File: src/rtl/axis_fp16_pack_128_if.sv
// AXI-Stream bundle for the FP16 width packer. W sets the tdata width.
// When AXIS_PACK_TKEEP_EN is defined, the bundle also carries byte enables (tkeep).
interface axis_fp16_pack_128_if #(
  parameter int unsigned W = 32
) ();
  logic [W-1:0] tdata;
  logic         tvalid;
  logic         tready;
  logic         tlast;
`ifdef AXIS_PACK_TKEEP_EN
  logic [W/8-1:0] tkeep;

  modport master (output tdata, output tvalid, output tlast, output tkeep, input tready);
  modport slave  (input tdata, input tvalid, input tlast, input tkeep, output tready);
`else
  modport master (output tdata, output tvalid, output tlast, input tready);
  modport slave  (input tdata, input tvalid, input tlast, output tready);
`endif
endinterface

File: src/rtl/axis_fp16_pack_128.sv
// Packs IN_W-bit FP16 AXI-Stream beats into 128-bit beats of 8 lanes and zero-pads short packets.
// Defining AXIS_PACK_TKEEP_EN adds a registered m.tkeep output.
module axis_fp16_pack_128 #(
  parameter int unsigned IN_W = 32
) (
  input  logic                  aclk,
  input  logic                  aresetn,
  axis_fp16_pack_128_if.slave   s,
  axis_fp16_pack_128_if.master  m
);
  localparam int unsigned R  = 128 / IN_W;
  localparam int unsigned L  = IN_W / 16;
  localparam int unsigned CW = (R > 1) ? $clog2(R) : 1;

  logic [127:0]  acc_q, acc_d;
  logic [CW-1:0] cnt_q, cnt_d;
  logic          full_q, full_d;
  logic          acc_last_q, acc_last_d;
  logic [127:0]  m_data_q, m_data_d;
  logic          m_valid_q, m_valid_d;
  logic          m_last_q, m_last_d;
`ifdef AXIS_PACK_TKEEP_EN
  logic [15:0]   acc_keep_q, acc_keep_d;
  logic [15:0]   m_keep_q, m_keep_d;
`endif

  logic oslot_free;
  logic s_ready;
  logic accept;
  logic xfer;

  // s_ready depends only on registered state and m.tready.
  assign oslot_free = !m_valid_q || m.tready;
  assign s_ready    = !full_q || oslot_free;
  assign accept     = s.tvalid && s_ready;
  assign xfer       = full_q && oslot_free;

  always_comb begin
    acc_d      = acc_q;
    cnt_d      = cnt_q;
    full_d     = full_q;
    acc_last_d = acc_last_q;
    m_data_d   = m_data_q;
    m_valid_d  = m_valid_q;
    m_last_d   = m_last_q;
`ifdef AXIS_PACK_TKEEP_EN
    acc_keep_d = acc_keep_q;
    m_keep_d   = m_keep_q;
`endif

    if (xfer) begin
      m_data_d  = acc_q;
      m_last_d  = acc_last_q;
      m_valid_d = 1'b1;
      full_d    = 1'b0;
`ifdef AXIS_PACK_TKEEP_EN
      m_keep_d  = acc_keep_q;
`endif
    end else if (m.tready) begin
      m_valid_d = 1'b0;
    end

    // The output register takes the old acc contents above; on the same edge, a new beat starts a fresh acc.
    if (accept) begin
      if (cnt_q == '0) acc_d = '0;
      for (int unsigned i = 0; i < R; i++) begin
        if (cnt_q == CW'(i)) begin
          acc_d[i*IN_W +: IN_W] = s.tdata;
`ifdef AXIS_PACK_TKEEP_EN
          acc_keep_d = 16'((32'd1 << (2 * L * (i + 1))) - 32'd1);
`endif
        end
      end
      if ((cnt_q == CW'(R - 1)) || s.tlast) begin
        full_d     = 1'b1;
        acc_last_d = s.tlast;
        cnt_d      = '0;
      end else begin
        cnt_d = cnt_q + CW'(1);
      end
    end
  end

  always_ff @(posedge aclk or negedge aresetn) begin
    if (!aresetn) begin
      acc_q      <= '0;
      cnt_q      <= '0;
      full_q     <= 1'b0;
      acc_last_q <= 1'b0;
      m_data_q   <= '0;
      m_valid_q  <= 1'b0;
      m_last_q   <= 1'b0;
`ifdef AXIS_PACK_TKEEP_EN
      acc_keep_q <= '0;
      m_keep_q   <= '0;
`endif
    end else begin
      acc_q      <= acc_d;
      cnt_q      <= cnt_d;
      full_q     <= full_d;
      acc_last_q <= acc_last_d;
      m_data_q   <= m_data_d;
      m_valid_q  <= m_valid_d;
      m_last_q   <= m_last_d;
`ifdef AXIS_PACK_TKEEP_EN
      acc_keep_q <= acc_keep_d;
      m_keep_q   <= m_keep_d;
`endif
    end
  end

  assign s.tready = s_ready;
  assign m.tdata  = m_data_q;
  assign m.tvalid = m_valid_q;
  assign m.tlast  = m_last_q;
`ifdef AXIS_PACK_TKEEP_EN
  assign m.tkeep  = m_keep_q;
`endif

endmodule

File: src/flat_wrapper.sv
// flat-port wrapper written by rule: the top's interface ports become plain ports
module axis_fp16_pack_128_flat 
#(
  parameter int unsigned IN_W = 32
)
  (aclk, aresetn, s_tdata, s_tvalid, s_tlast, s_tready, m_tdata, m_tvalid, m_tlast, m_tready);
  axis_fp16_pack_128_if #(.W(32)) s_i ();
  axis_fp16_pack_128_if #(.W(128)) m_i ();
  input  logic aclk;
  input  logic aresetn;
  input wire logic [$bits(s_i.tdata)-1:0] s_tdata;
  input wire logic [$bits(s_i.tvalid)-1:0] s_tvalid;
  input wire logic [$bits(s_i.tlast)-1:0] s_tlast;
  output wire logic [$bits(s_i.tready)-1:0] s_tready;
  output wire logic [$bits(m_i.tdata)-1:0] m_tdata;
  output wire logic [$bits(m_i.tvalid)-1:0] m_tvalid;
  output wire logic [$bits(m_i.tlast)-1:0] m_tlast;
  input wire logic [$bits(m_i.tready)-1:0] m_tready;
  assign s_i.tdata = s_tdata;
  assign s_i.tvalid = s_tvalid;
  assign s_i.tlast = s_tlast;
  assign s_tready = s_i.tready;
  assign m_tdata = m_i.tdata;
  assign m_tvalid = m_i.tvalid;
  assign m_tlast = m_i.tlast;
  assign m_i.tready = m_tready;
  axis_fp16_pack_128 #(.IN_W(IN_W)) u_core (.aclk(aclk), .aresetn(aresetn), .s(s_i), .m(m_i));
endmodule
File: config.mk
export PLATFORM = asap7
export DESIGN_NAME = axis_fp16_pack_128_flat
export DESIGN_NICKNAME = d
export VERILOG_FILES = /design/src/rtl/axis_fp16_pack_128_if.sv /design/src/rtl/axis_fp16_pack_128.sv /design/src/flat_wrapper.sv
export SDC_FILE = /design/constraint.sdc
export NUM_CORES = 1
export LEC_CHECK = 0
export ABC_CLOCK_PERIOD_IN_PS = 454
export BUFFER_PORTS_ARGS = -buffer_cell BUFx2_ASAP7_75t_R
export CELL_PAD_IN_SITES_DETAIL_PLACEMENT = 0
export CELL_PAD_IN_SITES_GLOBAL_PLACEMENT = 1
export CORE_MARGIN = 2
export CORE_UTILIZATION = 45
export CORNER = TC
export DETAILED_ROUTE_END_ITERATION = 8
export GPL_TIMING_DRIVEN = 0
export PLACE_DENSITY = 0.76
export SLEW_MARGIN = 20
export SYNTH_ARGS = -nofsm -noshare
export SYNTH_HDL_FRONTEND = slang
export SYNTH_SLANG_ARGS = --single-unit
File: constraint.sdc
# times in ps, capacitances in fF
create_clock -name aclk -period 454 [get_ports aclk]
set_input_delay 68.1 -clock aclk [delete_from_list [all_inputs] [get_ports aclk]]
set_output_delay 68.1 -clock aclk [all_outputs]
set_load 1 [all_outputs]
==> results of run 1 <==
-- state kept, by name, summed over array words and instances, names as in the netlist --
name               cells
u_core.acc_q         128
u_core.m.tdata       128
u_core.cnt_q           2
u_core.acc_last_q      1
u_core.full_q          1
u_core.m.tlast         1
u_core.m.tvalid        1
-- per-layer routing --
layer | GRT usage [%] | vias to the layer above | share of wire (%)
M1 | - | 4192 | -
M2 | 21.77 | 6604 | 37
M3 | 17.02 | 831 | 46
M4 | 3.209 | 153 | 13
M5 | 2.724 | 4 | 4.1
M6 | 0 | 0 | 0
M7 | 0 | - | 0
-- stage by stage --
step	TNS [ps]	util, %
after global placement	-20370	53.83
final	0	57.05
after CTS	0	56.72
after floorplan	0	-
after global routing	0	57.05
after detailed placement	0	54.23
-- layout by cell type (no fill, tap or decap) --
master | Yosys | layout
BUFx2 | 79 | 276
INVx1 | 262 | 262
DFFASRHQNx1 | 262 | 262
TIEHIx1 | 1 | 262
OR3x1 | 129 | 129
OA21x2 | 129 | 129
AO32x1 | 97 | 97
BUFx8 | 0 | 38
AO21x1 | 34 | 34
AND4x1 | 32 | 32
BUFx6f | 8 | 8
BUFx4 | 0 | 5
NOR2x1 | 4 | 4
AND2x2 | 3 | 3
BUFx10 | 0 | 3
BUFx24 | 0 | 3
OR2x2 | 2 | 2
OAI21x1 | 2 | 2
NAND2x1 | 2 | 2
AOI21x1 | 2 | 2
OA31x2 | 1 | 1
AO22x1 | 1 | 1
AND3x1 | 1 | 1
NAND3x2 | 1 | 1
INVx3 | 0 | 1
-- power groups by stage --
stage                     logic (W)  registers [W]  clock network [W]
after floorplan            0.000478       0.000885                  0
after global placement     0.000712       0.000893                  0
after detailed placement   0.000719       0.000890                  0
after CTS                  0.000723       0.000878           0.000591
after global routing       0.000762       0.000885           0.000614
final                      0.000715       0.000877           0.000585
-- cell families after synthesis --
logic type	Yosys count	synth area share, %
buf+inv	349	11.36
compound gates	266	17.46
flops	262	61.34
simple gates	174	9.815
other cells	1	0.02701
-- cell type report --
type                       count  area, um^2  area share, %
buffer                        87       6.926          3.448
clock buffer                  57       8.471          4.217
clock inverter                 1     0.07290        0.03629
inverter                     262       11.46          5.705
multi-input combinational    440       44.16          21.99
sequential                   262       99.32          49.44
tap                          138       4.024          2.003
tie                          262       11.46          5.705
timing repair buffer         189       14.97          7.454
-- how the worst min path moves through the flow --
stage / from / to / slack (ps) / cells after the start
final: s_tdata[20] / u_core.acc_q[52]$_DFFE_PN0P_ / 5 / 2
after global placement: u_core.acc_last_q$_DFFE_PN0P_ / u_core.m.tlast$_DFFE_PN0P_ / 61 / 1
after floorplan: aresetn / u_core.acc_last_q$_DFFE_PN0P_ / 47 / 0
after global routing: s_tdata[23] / u_core.acc_q[87]$_DFFE_PN0P_ / 0.02 / 2
after CTS: s_tdata[27] / u_core.acc_q[59]$_DFFE_PN0P_ / 0.4 / 2
after detailed placement: u_core.acc_last_q$_DFFE_PN0P_ / u_core.m.tlast$_DFFE_PN0P_ / 61 / 1
==> metrics, run 1 <==
status finished, final reports clean; Crit. path cell count 5; CP Data Required Time 386 ps; critical path launch point u_core.full_q$_DFF_PN0_; post-layout instance area 200.9 um^2; Max stage delay on crit path 60 ps; Comb power frac 32.8%; total grt overflow 0; Worst Setup Start Kind flip-flop; post-CTS setup buffers 0; largest net degree at the start of global routing 83; routed length on M2 1495 um; Setup Slack @ Placement between 150 and 200 ps; ys async rst share 100.0%; Clock Skew 6.698 ps; Crit path arrival time 317 ps; Core Box Area 352.1 um^2; critical path fanouts, max 10; cell repeated most along the worst path BUFx2; flip-flop and latch count after synthesis 262; routed vias 11,780; DRT antenna net count 0; first-pass GRT wire length just over 6000 um; Yosys top cell area share 61.34%; synth unique cells 20; drt pass-1 iters 3; Slew HR 50.08%; CP max-delay cell DFFASRHQNx1; setup slack, reg-to-reg 169 ps; sw power approximately 0.00066 W; Buf/Inv on CP 4; # hold bufs at CTS 3; Seq/Total Area, Yosys 61.34%; Final setup viols 0; routed wl M3 between 1500 and 2000 um; pwr/cell area between 10,000 and 15,000 nW/um^2; Clock power frac 26.9%; Clock Tree Root BUFx4; Num CTS Buffers 34; Hold Path Class in -> reg; VDD IR max 2.222 mV; Area after DPL roughly 190 um^2; Netlist Area Pre-Place 161.9 um^2; delay-heaviest family, CP buffers and inverters; drc violations 0; Post-synth top cells 262 x DFFASRHQNx1, 262 x INVx1, 129 x OA21x2, 129 x OR3x1, 97 x AO32x1; final hold vios 0; clock insertion delay at the later pin of the skew report 94 ps; GP Congestion ~0.56; Avg Inst Size Synth 0.1539 um^2; # port buffers between 150 and 200; NumNets Final 1,575; I/O pin cnt 168; Total Routed Length slightly above 4000 um; RR Endpoint u_core.m.tdata[63]$_DFFE_PN0P_; r2r startpoint u_core.m.tvalid$_DFFE_PN0P_; Synth area leader DFFASRHQNx1; min setup slack post-route 69.37 ps; fin crit period 384.6 ps; FMAX approximately 2600 MHz; clock-pin slew of the registers on the worst-case setup and hold paths 15 ps; Cell Count Post-Placement 1,621; crit path kind reg -> out; clk sinks approximately 260; share of cells above drive strength 1 30.13%; Initial Utilization between 40% and 50%; Rows 69; CTS max path bufs 3; vias in the first global route around 10,000; number of DRC markers in iteration 0 about 330; htree depth 2; largest cells by area after synthesis DFFASRHQNx1 61%, OA21x2 8.1%, INVx1 7.1%, AO32x1 7.0%, OR3x1 7.0%; Final Power roughly 0.0022 W; fin cells roughly 1,700; share of power burned in registers 40.3%; Synth-to-Final Area Change 24.06%; Die X-Extent 22.97 um; chip height 22.97 um; Max Slew Vio Count 0; worst r2r path cells 5; WL per Instance between 2 and 2.5 um; detailed-routed wire length on M4 538 um; Synth Instances 1,052; Lkg Pwr 123.7 nW; ys flop type DFFASRHQNx1; n_diodes 0; RSZ-0062 raised after global routing false; HPWL after DPL ~3000 um; hold slack 5.313 ps; max-cap violations 0; die area roughly 530 um^2; CTS tree done; Setup crit end s_tready; Synthesis Warnings 1; Crit. End Element primary output; fill count 2,020; post-CTS sizing 0; Slew @ Worst Pin between 150 and 200 ps; overall routing resource usage 9.066%; Int Pwr 0.001520 W; via/cell ratio 6.940; Switching Fraction 30.19%; final worst path period share between 80% and 90%; CP Cell Sequence BUFx6f -> BUFx2 -> BUFx2 -> OR3x1 -> BUFx2
(Power assumes the default switching activity.)
==> run 2, diff against run 1 <==
--- a/config.mk
+++ b/config.mk
@@ -5,7 +5,7 @@
 export SDC_FILE = /design/constraint.sdc
 export NUM_CORES = 1
 export LEC_CHECK = 0
-export ABC_CLOCK_PERIOD_IN_PS = 454
+export ABC_CLOCK_PERIOD_IN_PS = 390
 export BUFFER_PORTS_ARGS = -buffer_cell BUFx2_ASAP7_75t_R
 export CELL_PAD_IN_SITES_DETAIL_PLACEMENT = 0
 export CELL_PAD_IN_SITES_GLOBAL_PLACEMENT = 1
==> constraint.sdc (replaced) <==
# times in ps, capacitances in fF
create_clock -name aclk -period 390 [get_ports aclk]
set_input_delay 58.5 -clock aclk [delete_from_list [all_inputs] [get_ports aclk]]
set_output_delay 58.5 -clock aclk [all_outputs]
set_load 1 [all_outputs]
==> run 2 against run 1 <==
Compared with the run above: clock skew increased by 0.23 ps; clock power increased by 16%; flip-flop and latch count unchanged; critical path depth unchanged; combinational power increased by 17%; hold slack improved by 3.4 ps; via count increased by 0.76%; power increased by 17%; non-clock buffer count increased by 19; worst setup slack got worse by 53 ps; design area increased by 0.91%; core utilization increased by 0.52 points; largest cell class unchanged.
==> metrics, run 2 (synthesis gave the netlist of run 1 again) <==
commonest cells after routing, fill and taps aside 293 x BUFx2, 262 x INVx1, 262 x DFFASRHQNx1, 262 x TIEHIx1; clock insertion delay at the later pin of the skew report 93 ps; die area approximately 530 um^2; Crit. End Element primary output; Hold Crit Depth 3; critical path fanouts, max 10; Slew @ Worst Pin 176.6 ps; Clock Tree Root BUFx4; Hold Path End u_core.full_q$_DFF_PN0_; chip height 22.97 um; WL per Instance 2.386 um; Int Pwr 0.001773 W; sw power 0.0007665 W; pwr/cell area 12,530 nW/um^2; number of DRC markers in iteration 0 345; Synth-to-Final Area Change 25.19%; first-pass GRT wire length 6125 um; via/cell ratio 6.916; status finished, final reports clean; commonest non-fill, non-tap cell in the layout BUFx2; post-CTS setup buffers 0; Worst Setup Start Kind flip-flop; drt pass-1 iters 4; Final Power 0.002539 W; hold slack 8.743 ps; clock-pin slew of the registers on the worst-case setup and hold paths between 10 and 15 ps; NumNets Final 1,594; crit path kind reg -> out; Slew HR 44.80%; DRT antenna net count 0; overall routing resource usage under 10%; share of power burned in registers approximately two fifths; share of cells above drive strength 1 30.97%; Crit path arrival time 315 ps; total grt overflow 0; CTS tree done; I/O pin cnt 168; clk sinks 262; Max Slew Vio Count 0; Clock Skew 6.931 ps; drc violations 0; Clock power frac 26.8%; setup slack, reg-to-reg 103 ps; Initial Utilization 45.98%; htree depth 2; Rows 69; largest net degree at the start of global routing a little over 80; final worst path period share 95.70%; Total Routed Length 4096 um; Final setup viols 0; CTS max path bufs 3; Num CTS Buffers 34; max-cap violations 0; Hold Path Class in -> reg; FMAX 2679 MHz; Die X-Extent around 23 um; GP Congestion 0.5582; # port buffers 167; Core Box Area 352.1 um^2; r2r startpoint u_core.m.tvalid$_DFFE_PN0P_; RR Endpoint u_core.m.tdata[63]$_DFFE_PN0P_; worst r2r path cells 5; Comb power frac about 33%; n_diodes 0; routed vias 11,870; VDD IR max 2.581 mV; Switching Fraction 30.19%; hold_sp s_tvalid; final hold vios 0; Lkg Pwr 125.8 nW; RSZ-0062 raised after global routing false; fin crit period 373.2 ps; HPWL after DPL 3037 um; CP Data Required Time 332 ps; vias in the first global route around 10,000
-- run 2: worst max path at each step --
stage	start	to	slack (ps)	depth (start not counted)
final	u_core.full_q$_DFF_PN0_	s_tready	17	5
after global routing	u_core.full_q$_DFF_PN0_	s_tready	2	5
after CTS	u_core.full_q$_DFF_PN0_	s_tready	14	5
after detailed placement	m_tready	u_core.m.tdata[63]$_DFFE_PN0P_	112	6
after global placement	aresetn	u_core.m.tdata[53]$_DFFE_PN0P_	-148	1
after floorplan	u_core.full_q$_DFF_PN0_	u_core.acc_q[65]$_DFFE_PN0P_	157	6
-- run 2: cell type report --
type                       instances  area [um^2]
tap                              138        4.024
fill                            2014        149.4
buffer                            87        6.926
tie                              262        11.46
sequential                       262        99.32
clock buffer                      57        8.471
multi-input combinational        440        44.16
timing repair buffer             208        16.80
clock inverter                     1      0.07290
inverter                         262        11.46
-- run 2: through the flow --
| step | std cells | util [%] | area, um^2 | setup WS, ps | setup TNS, ps |
|---|---|---|---|---|---|
| final | 1717 | 57.57 | 202.7 | 16.77 | 0 |
| after global routing | 1717 | 57.57 | 202.7 | 1.962 | 0 |
| after CTS | 1715 | 57.40 | 202.1 | 13.75 | 0 |
| after detailed placement | 1621 | 54.23 | 190.9 | 112.1 | 0 |
| after global placement | 1618 | 53.83 | 189.5 | -147.9 | -34622 |
| after floorplan | 1313 | - | 173.3 | 156.6 | 0 |
-- run 2: metal layers --
| metal | vias to the layer above | routed length [um] | track usage [%] |
|---|---|---|---|
| M7 | - | 0 | 0 |
| M6 | 0 | 3 | 0 |
| M5 | 4 | 155 | 2.253 |
| M4 | 144 | 543 | 3.159 |
| M3 | 893 | 1905 | 17.57 |
| M2 | 6603 | 1488 | 21.85 |
| M1 | 4230 | - | - |
-- run 2: timing repair --
item / 4_1_cts / 5_1_grt
endpoints found under the hold margin: 152 / 0
resized for setup: 0 / 0
hold buffers: 36 / 0
-- run 2: worst max-delay path, stage by stage, from the launching register on --
cell         delay, ps
DFFASRHQNx1         60
BUFx6f              25
BUFx2               38
BUFx2               43
OR3x1               34
BUFx2               21
-- run 2: power by group through the flow --
stage                     clock (W)  sequential [W]  combinational [W]
final                      0.000680         0.00102           0.000838
after detailed placement          0         0.00104           0.000837
after global placement            0         0.00104           0.000828
after global routing       0.000715         0.00103           0.000892
after CTS                  0.000688         0.00102           0.000848
after floorplan                   0         0.00103           0.000556
==> run 3, diff against run 2 <==
--- a/config.mk
+++ b/config.mk
@@ -5,6 +5,7 @@
 export SDC_FILE = /design/constraint.sdc
 export NUM_CORES = 1
 export LEC_CHECK = 0
+export ABC_AREA = 1
 export ABC_CLOCK_PERIOD_IN_PS = 390
 export BUFFER_PORTS_ARGS = -buffer_cell BUFx2_ASAP7_75t_R
 export CELL_PAD_IN_SITES_DETAIL_PLACEMENT = 0
@@ -14,7 +15,7 @@
 export CORNER = TC
 export DETAILED_ROUTE_END_ITERATION = 8
 export GPL_TIMING_DRIVEN = 0
-export PLACE_DENSITY = 0.76
+export PLACE_DENSITY = 0.75
 export SLEW_MARGIN = 20
 export SYNTH_ARGS = -nofsm -noshare
 export SYNTH_HDL_FRONTEND = slang
==> run 3 against run 2 <==
Compared with the run above: critical endpoint unchanged; flip-flop and latch count unchanged; combinational power rose by 8.6%; die area grew 16%; count of clock-buffer cells in the layout up 3; first-iteration DRC count fell by 42%; critical path type unchanged; global-route usage is 0.57 points lower; core utilization down 2.5 points.
==> metrics, run 3 <==
Num CTS Buffers 34; number of DRC markers in iteration 0 ~200; Max stage delay on crit path 67 ps; count leader, synth NAND2x1; final hold vios 0; final worst path period share ~75%; Hold Path Class in -> reg; CP Cell Sequence INVx1 -> NAND2x1 -> BUFx2; delay-heaviest family, CP flip-flops; Clock Skew 5.577 ps; CP Data Required Time 332 ps; die area 614.3 um^2; Worst Setup Start Kind flip-flop; setup_tns 0 ps; Die X-Extent 24.79 um; critical path fanouts, max 3; flip-flop and latch count after synthesis around 260; CTS tree done; first-pass GRT wire length about 6600 um; Synth area leader DFFASRHQNx1; area taken by multi-input logic gates 73.42 um^2; CP max-delay cell DFFASRHQNx1; clock insertion delay at the later pin of the skew report 97 ps; drt pass-1 iters 4; fill count approximately 2,400; # port buffers 135; vias in the first global route around 11,000; routed wl M3 2099 um; clk sinks 262; largest net degree at the start of global routing 80; Seq/Total Area, Yosys 51.08%; total grt overflow 0; Synth-to-Final Area Change 20.22%; Initial Utilization 45.81%; routed length on M2 about 1700 um; n_diodes 0; Rows between 70 and 80; via/cell ratio 6.413; overall routing resource usage 8.550%; I/O pin cnt between 150 and 200; drc violations 0; NumNets Final 1,819; commonest non-fill, non-tap cell in the layout NAND2x1; WL per Instance 2.259 um; hold slack between 6 and 7 ps; RSZ-0062 raised after global routing false; Buf/Inv on CP 2; Synthesis Warnings 1; Crit path arrival time about 230 ps; routed vias 12,560; Final Power 0.002671 W; Post-synth top cells 263 x NAND2x1, 262 x DFFASRHQNx1, 260 x INVx1; Crit. End Element primary output; FMAX about 3400 MHz; Core Box Area 424.4 um^2; Avg Inst Size Synth 0.1486 um^2; pwr/cell area around 11,000 nW/um^2; HPWL after DPL 3293 um; Total Routed Length about 4400 um; clock-pin slew of the registers on the worst-case setup and hold paths 15 ps; CTS max path bufs 3; GP Congestion 0.5609; largest cells by area after synthesis DFFASRHQNx1 51%, NAND2x1 12%, NAND3x1 11%, OAI21x1 8.0%, OA21x2 6.7%; Slew @ Worst Pin 198.8 ps; Netlist Area Pre-Place 194.4 um^2; commonest cells after routing, fill and taps aside 263 x NAND2x1, 262 x DFFASRHQNx1, 262 x TIEHIx1, 260 x INVx1, 249 x BUFx2; Register Area 99.32 um^2; Lkg Pwr between 100 and 150 nW; Yosys top cell area share ~51%; synth unique cells 19; ys async rst share 100.0%; share of cells above drive strength 1 27.13%; chip height 24.79 um; crit path kind reg -> out; DRT antenna net count 0; Area after DPL 221.5 um^2; detailed-routed wire length on M4 between 400 and 500 um; ys flop type DFFASRHQNx1; fin crit period 293.2 ps; Final setup viols 0; post-CTS sizing 0; Final Core Density 55.07%; VDD IR max 3.649 mV; Synth Instances 1,308; Clock Tree Root BUFx4; status finished, final reports clean; max-cap violations 0; Slew HR between 30% and 40%; htree depth 2; Max Slew Vio Count 0; post-layout instance area around 230 um^2
==> run 3: final timing paths <==
path                                          startpoint                             end  slack (ps)  depth (start not counted)
hold reg to reg            u_core.acc_last_q$_DFFE_PN0P_      u_core.m.tlast$_DFFE_PN0P_          61                          1
setup / recovery                 u_core.full_q$_DFF_PN0_                        s_tready          97                          3
hold / removal                               s_tdata[15]    u_core.acc_q[79]$_DFFE_PN0P_           6                          3
min in group asynchronous                        aresetn     u_core.acc_q[5]$_DFFE_PN0P_          16                          4
setup reg to reg                 u_core.full_q$_DFF_PN0_    u_core.acc_q[87]$_DFFE_PN0P_         110                          6
max in group asynchronous                        aresetn  u_core.m.tdata[85]$_DFFE_PN0P_         233                          5
==> run 3: layout make-up <==
class / count / area share [%]
plain buffers: 116 / 4.273
clock buffers: 60 / 3.793
inverters: 264 / 4.984
multi-input cells: 665 / 31.41
flip-flops and latches: 262 / 42.49
well taps: 152 / 1.896
tie cells: 262 / 4.903
repair buffers: 177 / 6.244
==> run 3: metal layers <==
| layer | up-vias | track usage (%) | part of all wire (%) |
|---|---|---|---|
| M1 | 4644 | - | - |
| M2 | 7102 | 20.34 | 40 |
| M3 | 670 | 16.67 | 47 |
| M4 | 140 | 3.032 | 9.7 |
| M5 | 0 | 1.896 | 3.3 |
| M6 | 0 | 0 | 0 |
| M7 | - | 0 | 0 |
==> run 3: metrics by stage <==
step / std cells / worst slack [ps]
2_1_floorplan: 1569 / 161.2
3_3_place_gp: 1856 / -170.1
3_5_place_dp: 1859 / 111.1
4_1_cts: 1949 / 91.45
5_1_grt: 1958 / 81.41
6_report: 1958 / 96.79
==> run 3: report_power, final <==
group	internal (W)	total, W	switching [W]
registers	0.000935	0.00106	0.000120
clock network	0.000420	0.000705	0.000284
logic	0.000409	0.000910	0.000501
total	0.00176	0.00267	0.000906
==> run 3: what timing repair did <==
action                    in CTS  in global routing
hold endpoints to repair     133                 12
hold buffers                  30                  7
setup buffers                  0                  0
==> run 3: logic make-up (layout without fill, tap and decap cells) <==
logic type             after synthesis  in the layout  share of synthesized area [%]
and+or+nand+nor                    400            400                          22.86
other                                1            262                        0.02250
AOI/OAI and AO/OA                  265            265                          14.91
buffers and inverters              380            617                          11.13
DFF                                262            262                          51.08
==> run 3: worst reg2reg max path: stages (launching register included) <==
cell	delay, ps
DFFASRHQNx1	67
INVx1	24
AOI21x1	31
BUFx2	49
BUFx3	47
NAND3x1	25
NAND2x1	16
